===== src/rtl/rcv_control_fsm.sv =====
// Receive-side sequencer for the USB bit-timing datapath: gates the bit timer,
// checks the SYNC byte, counts payload bytes and strobes one FIFO write per byte.
module rcv_control_fsm #(
  parameter logic [7:0] SYNC_BYTE = 8'h80,
  parameter int         MAX_BYTES = 64,
  parameter int         CNT_BITS  = 7
) (
  input  logic                clk,
  input  logic                n_rst,
  input  logic                d_edge,
  input  logic                eop,
  input  logic                shift_enable,
  input  logic                byte_received,
  input  logic [7:0]          rcv_data,
  input  logic                fifo_full,
  output logic                rcving,
  output logic                w_enable,
  output logic                r_error,
  output logic [CNT_BITS-1:0] byte_count
);

  typedef enum logic [2:0] {
    IDLE, SYNC, RCV, STORE, EOP_WAIT, ERR, ERR_EOP, EIDLE
  } state_t;

  localparam logic [CNT_BITS-1:0] MAX_CNT = CNT_BITS'(MAX_BYTES);

  // state is left as a plain named signal so checkers can bind to it directly.
  state_t              state, state_n;
  logic [2:0]          bit_cnt, bit_cnt_n;
  logic [CNT_BITS-1:0] byte_count_n;
  logic                wr_ok, wr_ok_n;

  always_ff @(posedge clk or negedge n_rst) begin
    if (!n_rst) begin
      state      <= IDLE;
      bit_cnt    <= 3'd0;
      byte_count <= '0;
      wr_ok      <= 1'b0;
    end else begin
      state      <= state_n;
      bit_cnt    <= bit_cnt_n;
      byte_count <= byte_count_n;
      wr_ok      <= wr_ok_n;
    end
  end

  // The store/overrun decision is captured on the way into STORE so that
  // w_enable is decoded purely from registers (no fifo_full -> w_enable path).
  always_comb begin
    state_n      = state;
    bit_cnt_n    = bit_cnt;
    byte_count_n = byte_count;
    wr_ok_n      = wr_ok;

    if ((state == SYNC || state == RCV) && shift_enable)
      bit_cnt_n = bit_cnt + 3'd1;

    case (state)
      IDLE, EIDLE: begin
        if (d_edge) begin
          state_n      = SYNC;
          bit_cnt_n    = 3'd0;
          byte_count_n = '0;
        end
      end
      SYNC: begin
        if (eop && shift_enable)
          state_n = ERR;
        else if (byte_received)
          state_n = (rcv_data == SYNC_BYTE) ? RCV : ERR;
      end
      RCV: begin
        // A bit sampled during SE0 ends the packet; eop beats byte_received.
        if (eop && shift_enable)
          state_n = (bit_cnt == 3'd0) ? EOP_WAIT : ERR;
        else if (byte_received) begin
          state_n = STORE;
          wr_ok_n = !fifo_full && (byte_count != MAX_CNT);
        end
      end
      STORE: begin
        wr_ok_n = 1'b0;
        if (wr_ok) begin
          byte_count_n = byte_count + CNT_BITS'(1);
          state_n      = RCV;
        end else begin
          state_n = ERR;
        end
      end
      EOP_WAIT: if (!eop && d_edge) state_n = IDLE;
      ERR:      if (eop)            state_n = ERR_EOP;
      ERR_EOP:  if (!eop && d_edge) state_n = EIDLE;
      default:  state_n = IDLE;
    endcase
  end

  assign rcving   = (state == SYNC) || (state == RCV) || (state == STORE) ||
                    (state == EOP_WAIT);
  assign w_enable = (state == STORE) && wr_ok;
  assign r_error  = (state == ERR) || (state == ERR_EOP) || (state == EIDLE);

endmodule


===== config.mk =====
export PLATFORM = ihp-sg13g2
export DESIGN_NAME = rcv_control_fsm
export DESIGN_NICKNAME = d
export VERILOG_FILES = /design/src/rtl/rcv_control_fsm.sv
export SDC_FILE = /design/constraint.sdc
export NUM_CORES = 1
export LEC_CHECK = 0
export BUFFER_PORTS_ARGS = -buffer_cell sg13g2_buf_4
export CORE_MARGIN = 20
export CORE_UTILIZATION = 35
export CTS_BUF_LIST = sg13g2_buf_4 sg13g2_buf_8
export CTS_CLUSTER_SIZE = 6
export DETAILED_ROUTE_END_ITERATION = 8
export GPL_TIMING_DRIVEN = 0
export PLACE_DENSITY_LB_ADDON = 0.12
export RECOVER_POWER = 50
export SKIP_LAST_GASP = 1
export SLEW_MARGIN = 20
export SYNTH_ARGS = -nofsm -noshare
export SYNTH_HDL_FRONTEND = slang
export SYNTH_SLANG_ARGS = --single-unit

===== constraint.sdc =====
create_clock -name clk -period 1.05 [get_ports clk]
set_input_delay 0.105 -clock clk [delete_from_list [all_inputs] [get_ports clk]]
set_output_delay 0.105 -clock clk [all_outputs]
set_load 0.01 [all_outputs]

==> results of run 1 <==
-- worst max path at each step --
stage                         end  slack, ps  depth (start not counted)
floorplan           byte_count[6]        160                          5
global placement       bit_cnt[1]         70                          6
detailed placement     bit_cnt[1]       -110                          7
CTS                    bit_cnt[1]         -4                          7
global route           bit_cnt[1]        -60                          8
finish                 bit_cnt[2]         30                          8
-- per-stage QoR --
step	hold slack (ps)	area, sq um	cells	setup WS [ps]	TNS, ps
2_1_floorplan	202.0	1862	140	163.7	0
3_3_place_gp	307.2	2210	164	70.43	0
3_5_place_dp	321.4	2261	171	-106.5	-344.3
4_1_cts	141.1	2332	176	-3.839	-3.839
5_1_grt	174.8	2435	186	-61.04	-146.9
6_report	163.8	2435	186	29.58	0
-- where the power goes --
part	internal [mW]	switching, mW	total (mW)
Sequential	0.960	0.115	1.07
Combinational	0.600	0.723	1.32
Clock	0.105	0.105	0.210
-- state kept, by name, indices dropped and copies added (netlist names) --
| signal | count |
|---|---|
| byte_count | 7 |
| bit_cnt | 3 |
| state | 3 |
| wr_ok | 1 |
-- Yosys cell counts --
master / number
or2_1: 2
nand3_1: 5
and2_1: 3
a21o_1: 3
nor4_2: 2
nand2_1: 18
o21ai_1: 22
nand4_1: 3
nor2_1: 11
a221oi_1: 3
or3_1: 1
and4_1: 1
nor3_2: 1
nand2_2: 1
buf_2: 5
mux2_1: 1
inv_2: 1
and2_2: 2
a22oi_1: 5
nor2b_1: 1
nor3_1: 6
nor4_1: 2
nand2b_1: 3
and3_1: 1
nor2_2: 1
a21oi_1: 14
inv_1: 7
xnor2_1: 1
dfrbpq_1: 14
-- kinds of logic (layout without fill, tap and decap cells) --
family,after synthesis,count (layout),share of synthesized area
AO/OA/AOI/OAI,47,47,0.2485
XOR/XNOR,1,1,0.007798
AND/OR/NAND/NOR,64,64,0.3168
multiplexers,1,1,0.009748
buffers and inverters,13,59,0.04874
flip-flops,14,14,0.3685
-- final cells by class --
type | count | area [sq um]
clock buffers | 3 | 43.55
fillers | 311 | 2497
multi-input cells | 113 | 1103
inverters | 8 | 45.36
plain buffers | 5 | 50.80
flip-flops and latches | 14 | 691.3
repair buffers | 43 | 500.8
-- per-layer routing --
| layer | vias up | global-route usage | part of all wire |
|---|---|---|---|
| Metal3 | 26 | 0.07241 | 0.43 |
| Metal5 | - | 0 | 0 |
| Metal4 | 0 | 0 | 0.026 |
| Metal1 | 609 | - | - |
| Metal2 | 515 | 0.1189 | 0.55 |
-- critical path: cells and delay by family (launching register included) --
family,cells,cell delay [ps]
compound gates,3,240
flops,1,180
simple gates,2,190
buf+inv,3,290
-- what timing repair did --
item	4_1_cts	5_1_grt
setup buffers	2	10
endpoints found under the setup margin	8	12
gates resized for setup	5	9
pin swaps	1	4
==> impl_metrics.tcl, run 1 <==
set metrics [dict create \
    fanout_violations 0 \
    maxSlewViolCount 0 \
    peakVddDrop_v 0.007153 \
    vias 1150 \
    drc 0 \
    synth_nets 155 \
    synth-seq-area-share 0.3685 \
    reg2reg_slack_ps 30 \
    cpMaxStageDelayCell "dfrbpq_1" \
    wl_metal2_mm 2.349 \
    max_cap_violations 0 \
    fmax_ghz 0.9800 \
    grt_pass1_vias 1106 \
    total_power_mw 2.607 \
    die-area_sq_um 12750 \
    antennaDiodeCount 0 \
    min_from "shift_enable" \
    routed-wl-metal3_mm 1.820 \
    finalCritPeriodShare 0.9718 \
    synth_cell_type_count 29 \
    ys_ff_latch 14 \
    hp-class "in -> reg" \
    hold_viol_final 0 \
    rsz0062_at_grt "yes" \
    gp_congestion 0.4941 \
    metal4WireLength_um 111 \
    startpoint_type "flip-flop" \
    outcome "complete, no violations" \
    cts_tree "done" \
    synth.cell_area_sq_um 1862 \
    period_minus_slack_ps 1020 \
    setup_viol 0 \
    synth_top_cell_by_area "dfrbpq_1" \
    cts_hold_buffers 0 \
    insertion_delay_ps 170 \
    p_leak_nw 166.4 \
    cp_data_required_time_ps 1100 \
    finClkSkew_ps 6.068 \
    grt_use_total 0.04635 \
    crit_path_max_fanout 8 \
    critPathCaptureType "flip-flop" \
    cp.arrival_ps 1080 \
    wl_per_cell_um 23.02 \
    drtIter0Drc 103 \
    power_density_nw_per_um2 1071 \
    cts_buffers 3 \
    rows 18 \
    drive_gt1_frac 0.2634 \
    fin_nets 203 \
    crit_start "bit_cnt[0]" \
    grt_pass1_wl_mm 6.667 \
    io_pins 25 \
    die_x_um 112.9 \
    grt_overflow 0 \
    rr_startpoint "bit_cnt[0]" \
    wirelength_mm 4.281 \
    path_class "reg -> reg" \
    ant_nets 0 \
    critPathMaxStageDelay_ps 180 \
    rr_worst_depth 8 \
    path_cells "buf_2, buf_2, nand3_1, buf_1, nor2_2, a22oi_1, o21ai_1, a21oi_1" \
    relSlewSlack 0.9146 \
    initial_core_util 0.3775 \
    final_util 0.4937 \
    ys_top_cells_by_area "dfrbpq_1 (37%), o21ai_1 (11%), nand2_1 (7.0%)" \
    area_growth_pct 30.80 \
    clock_tree.buffer_depth 2 \
    ys_warn_count 1 \
    synth_area_per_cell_sq_um 13.30 \
    dieHeight_um 112.9 \
    grt_max_degree 9 \
    dr.pass1.iters 4 \
    dpl.hpwl_mm 3.264 \
    hold_depth 3 \
    htree_levels 1 \
    clock_sinks 14 \
    yosysTopAreaCellShare 0.3685 \
    cpMostUsedCell "buf_2" \
    final_common_cell "buf_4" \
    taps 0 \
    path_clk_slew_ps 40 \
    min_to "bit_cnt[1]" \
    antenna_found_initial 0 \
    port-buffer-count 24 \
    mostFrequentLayoutCells "buf_4 (26), o21ai_1 (22), nand2_1 (17)" \
    synth_cells 140 \
    r2r_end "bit_cnt[2]" \
    vias_per_cell 6.183 \
    cts-root-buf "buf_4" \
    tightest_slew_ps 214.1 \
    fp.coreArea_sq_um 4932 \
]
(Power assumes the default switching activity.)
==> run 2: changes to the inputs <==
RECOVER_POWER = 100   (was 50)
==> run 2 against run 1 <==
Net effect: fmax is 0.83% lower; clock skew is essentially flat; setup slack got worse by 8.5 ps; global-route usage unchanged.
==> impl_metrics.tcl, run 2 (synthesis gave the netlist of run 1 again) <==
set metrics [dict create \
    die-area_sq_um 12750 \
    wirelength_mm 4.263 \
    tightest_slew_ps 213.4 \
    p_sw_frac 0.3618 \
    total_power_mw 2.594 \
    vias_per_cell 6.124 \
    cp.arrival_ps 1090 \
    reg_top3 "byte_count: 7 flops, bit_cnt: 3 flops, state: 3 flops" \
    relSlewSlack 0.9149 \
    maxSlewViolCount 0 \
    max_cap_violations 0 \
    critPathCaptureType "flip-flop" \
    port-buffer-count 24 \
    period_minus_slack_ps 1029 \
    regMostFlops "byte_count" \
    mostFrequentLayoutCells "o21ai_1 (22), buf_4 (21), nand2_1 (17)" \
    gp_congestion 0.4941 \
    io_pins 25 \
    outcome "complete, no violations" \
    dieHeight_um 112.9 \
    cp_data_required_time_ps 1110 \
    startpoint_type "flip-flop" \
    dp.cells 171 \
    grt_overflow 0 \
    largest_reg_flops 7 \
    grt_pass1_vias 1106 \
    grt_use_total 0.04635 \
    path_cells "buf_1, and4_1, and2_1, a21oi_1, o21ai_1, nand2_1" \
    drive_gt1_frac 0.2312 \
    cts_hold_buffers 0 \
    cts-root-buf "buf_4" \
    wl_per_cell_um 22.92 \
    htree_levels 1 \
    final_cells 186 \
    fill_cells 312 \
    vias 1139 \
    dpl.hpwl_mm 3.264 \
    path_clk_slew_ps 50 \
    clock_tree.buffer_depth 2 \
    antenna_found_initial 0 \
    critPathMaxStageDelay_ps 200 \
    fmax_ghz 0.9719 \
    power.share.sequential 0.413 \
    grt_max_degree 9 \
    design_area_sq_um 2433 \
    place_area_sq_um 2261 \
    setup_viol 0 \
    cts_tree "done" \
    finClkSkew_ps 5.854 \
    grt_pass1_wl_mm 6.667 \
    ant_nets 0 \
    finalCritPeriodShare 0.9799 \
    path_class "reg -> reg" \
    final_common_cell "o21ai_1" \
    rsz0062_at_grt "yes" \
    fanout_violations 0 \
    area_growth_pct 30.70 \
    drc 0 \
    cpMaxStageDelayCell "and4_1" \
    insertion_delay_ps 170 \
    cts_buffers 3 \
    antennaDiodeCount 0 \
    hold_viol_final 0 \
    p_leak_nw 165.4 \
    drtIter0Drc 97 \
    rows 18 \
    dr.pass1.iters 4 \
    initial_core_util 0.3775 \
    comb_power_share 0.506 \
    p_int_mw 1.656 \
    taps 0 \
    power_density_nw_per_um2 1066 \
    fin_nets 203 \
    clock_sinks 14 \
    clock_power_share 0.081 \
    fp.coreArea_sq_um 4932 \
    die_x_um 112.9 \
    hp-class "in -> reg" \
    final_util 0.4934 \
    crit_path_max_fanout 8 \
    fin_setup_tns_ps 0 \
    peakVddDrop_v 0.006421 \
    power_switching_mw 0.9387 \
]
==> run 2: layout make-up <==
class                           count  area, sq um  area share
Multi-Input combinational cell    113         1103      0.4534
Sequential cell                    14        691.3      0.2841
Timing Repair Buffer               43        499.0      0.2051
Buffer                              5        50.80     0.02088
Inverter                            8        45.36     0.01864
Clock buffer                        3        43.55     0.01790
==> run 2: repair_timing <==
item                       in CTS  in global routing
setup buffers                   2                 10
pin swaps                       1                  4
resized for setup               5                  9
setup endpoints to repair       8                 12
hold endpoints to repair        0                  0
==> run 2: final timing paths <==
check                           slack [ps]          start  depth (start not counted)       endpoint
worst max-delay path                    20  byte_count[0]                          6  byte_count[6]
worst min-delay path                   160      fifo_full                          4          wr_ok
worst max register to register          20  byte_count[0]                          6  byte_count[6]
worst min register to register         320  byte_count[6]                          2  byte_count[6]
max in group asynchronous              340          n_rst                          3  byte_count[1]
min in group asynchronous              420          n_rst                          2       state[0]
==> run 2: power groups by stage <==
| stage | sequential (mW) | clock [mW] | combinational, mW |
|---|---|---|---|
| 4_1_cts | 1.08 | 0.217 | 1.21 |
| 3_5_place_dp | 1.08 | 0 | 1.18 |
| 6_report | 1.07 | 0.210 | 1.31 |
| 5_1_grt | 1.09 | 0.239 | 1.44 |
| 2_1_floorplan | 1.07 | 0 | 0.746 |
| 3_3_place_gp | 1.09 | 0 | 1.11 |
==> run 2: layer usage <==
metal	wire length [um]	track usage	part of all wire	vias up
Metal1	-	-	-	608
Metal2	2320	0.1189	0.54	503
Metal3	1803	0.07241	0.42	28
Metal4	138	0	0.032	0
Metal5	0	0	0	-
==> run 2: worst max-delay path, delay by kind of cell (launching register included) <==
kind | cells | cell delay, ps
DFF | 1 | 180
AOI/OAI and AO/OA | 2 | 170
and+or+nand+nor | 3 | 420
buffers and inverters | 1 | 150
==> run 2: per-stage QoR <==
step	setup WS [ps]	hold WS [ps]
finish	21.08	163.1
global route	-61.04	174.8
CTS	-3.839	141.1
detailed placement	-106.5	321.4
global placement	70.43	307.2
floorplan	163.7	202.0
==> run 3: changes to the inputs <==
ABC_AREA = 1   (was not set)
==> run 3 against run 2 <==
Net effect: via count is 11% lower; wire length is 15% lower; die area is 1.8% lower; register-to-register slack better by 20 ps; clock skew is 1.9 ps lower; combinational power is 25% lower; design area is 3.8% lower.
==> impl_metrics.tcl, run 3 <==
set metrics [dict create \
    dr.pass1.iters 3 \
    cp_top_family "buffers and inverters" \
    rsz0062_at_grt "yes" \
    p_leak_nw 168.9 \
    fmax_ghz 0.9904 \
    cts_hold_buffers 0 \
    htree_levels 1 \
    hp-class "in -> reg" \
    maxSlewViolCount 0 \
    path_clk_slew_ps 50 \
    cp_data_required_time_ps 1120 \
    min_from "fifo_full" \
    io_pins 25 \
    grt_use_total 0.04184 \
    fill_cells 304 \
    cp.arrival_ps 1080 \
    vias_per_cell 5.232 \
    rr_startpoint "state[2]" \
    finalCritPeriodShare 0.9616 \
    grt_pass1_wl_mm 5.752 \
    cts_buffers 3 \
    gp_congestion 0.4991 \
    final_common_cell "nand2_1" \
    critPathMaxStageDelay_ps 210 \
    wl_per_cell_um 18.74 \
    port-buffer-count 24 \
    synth.most_common_cell "nand2_1" \
    outcome "complete, no violations" \
    critPathCaptureType "flip-flop" \
    die_x_um 111.9 \
    synthXorXnorAreaFrac 0 \
    synth_cells 151 \
    dpl.hpwl_mm 2.920 \
    wirelength_mm 3.635 \
    final_util 0.4810 \
    power_density_nw_per_um2 963.3 \
    crit_path_max_fanout 8 \
    vias 1015 \
    synth_ff_type "dfrbpq_1" \
    fanout_violations 0 \
    peakVddDrop_v 0.01335 \
    finClkSkew_ps 3.920 \
    cts_tree "done" \
    max_cap_violations 0 \
    hold_viol_final 0 \
    insertion_delay_ps 180 \
    synth.cell_area_sq_um 1809 \
    dieHeight_um 111.9 \
    synth_compound_area_frac 0.04514 \
    cpMaxStageDelayCell "dfrbpq_2" \
    largest_reg_flops 7 \
    synth-simple-area-share 0.4564 \
    crit_buf_inv 5 \
    fp.coreArea_sq_um 4866 \
    area_growth_pct 29.39 \
    synth-seq-area-share 0.3791 \
    synth_cell_type_count 21 \
    cts-root-buf "buf_4" \
    synth_comb_area_leader "simple AND/OR/NAND/NOR gates" \
    ant_nets 0 \
    taps 0 \
    startpoint_type "flip-flop" \
    antennaDiodeCount 0 \
    initial_core_util 0.3717 \
    period_minus_slack_ps 1010 \
    yosys-top-cells-count "nand2_1 (45), inv_1 (22), nand3_1 (17), nor2_1 (16), dfrbpq_1 (14)" \
    ys_warn_count 1 \
    grt_overflow 0 \
    synthMuxAreaShare 0 \
    drive_gt1_frac 0.2062 \
    clock_tree.buffer_depth 2 \
    reg_top3 "byte_count: 7 flops, bit_cnt: 3 flops, state: 3 flops" \
    synth_area_per_cell_sq_um 11.98 \
    path_cells "buf_16, inv_8, nand3_1, buf_4, nor2_2, inv_2, nand2_2, buf_1, a21oi_2" \
    rows 18 \
    regMostFlops "byte_count" \
    drc 0 \
    ys_ff_latch 14 \
    grt_pass1_vias 1031 \
    die-area_sq_um 12520 \
    crit_start "state[2]" \
    fin_nets 211 \
    drtIter0Drc 46 \
    total_power_mw 2.255 \
    grt_max_degree 9 \
    tightest_slew_ps 247.9 \
    yosysTopAreaCellShare 0.3791 \
    relSlewSlack 0.9011 \
    path_class "reg -> reg" \
    ys_top_cells_by_area "dfrbpq_1 (38%), nand2_1 (18%), nand3_1 (8.5%)" \
    mostFrequentLayoutCells "nand2_1 (43), inv_1 (22), buf_4 (19), buf_1 (19), nand3_1 (17)" \
    synth_top_cell_by_area "dfrbpq_1" \
    clock_sinks 14 \
    synth_nets 166 \
    antenna_found_initial 0 \
    setup_viol 0 \
]
-- run 3: worst reg2reg max path: stages, from the launching register on --
cell and delay (ps):
dfrbpq_2 210, buf_16 80, inv_8 30, nand3_1 60, buf_4 90, nor2_2 120
inv_2 50, nand2_2 90, buf_1 110, a21oi_2 50
-- run 3: through the flow --
| step | hold WS [ps] | cells | setup slack, ps | cell area [sq um] | TNS, ps |
|---|---|---|---|---|---|
| 4_1_cts | 143.7 | 188 | 6.966 | 2293 | 0 |
| 6_report | 138.0 | 194 | 40.33 | 2341 | 0 |
| 3_3_place_gp | 309.7 | 175 | -48.71 | 2157 | -190.9 |
| 5_1_grt | 156.2 | 194 | -59.70 | 2341 | -296.7 |
| 2_1_floorplan | 202.0 | 151 | 101.8 | 1809 | 0 |
| 3_5_place_dp | 309.2 | 178 | -276.3 | 2179 | -2478 |
-- run 3: kinds of logic (layout without fill, tap and decap cells) --
| group | after synthesis | count (layout) |
|---|---|---|
| DFF | 14 | 14 |
| buffers and inverters | 27 | 70 |
| and+or+nand+nor | 101 | 101 |
| AOI/OAI and AO/OA | 9 | 9 |
-- run 3: routing by layer --
layer	track usage	up-vias	routed length [um]
Metal1	-	567	-
Metal2	0.09772	446	1901
Metal3	0.07271	2	1728
Metal4	0	0	5
Metal5	0	-	0
-- run 3: repair_timing --
item | 4_1_cts | 5_1_grt
endpoints found under the setup margin | 17 | 14
setup buffers | 8 | 6
gates resized for setup | 8 | 6
pin swaps | 6 | 7
hold endpoints to repair | 0 | 0
-- run 3: final timing paths --
path	to	slack (ps)	cells past startpoint
hold reg to reg	byte_count[6]	310	2
setup reg to reg	byte_count[0]	40	9
hold / removal	wr_ok	140	4
setup / recovery	byte_count[0]	40	9
max in group asynchronous	byte_count[1]	630	2
min in group asynchronous	wr_ok	320	2
-- run 3: layout make-up --
class / instances / area [sq um] / share of cell area
multi-input cells: 110 / 938.0 / 0.4008
clock buffers: 3 / 43.55 / 0.01860
plain buffers: 1 / 14.52 / 0.006202
inverters: 25 / 156.0 / 0.06667
flip-flops and latches: 14 / 691.3 / 0.2953
repair buffers: 41 / 497.1 / 0.2124
-- run 3: power by group --
part / internal (mW) / total, mW / switching, mW
logic: 0.472 / 0.987 / 0.515
registers: 0.943 / 1.04 / 0.0964
clock network: 0.106 / 0.228 / 0.122
total: 1.52 / 2.25 / 0.733
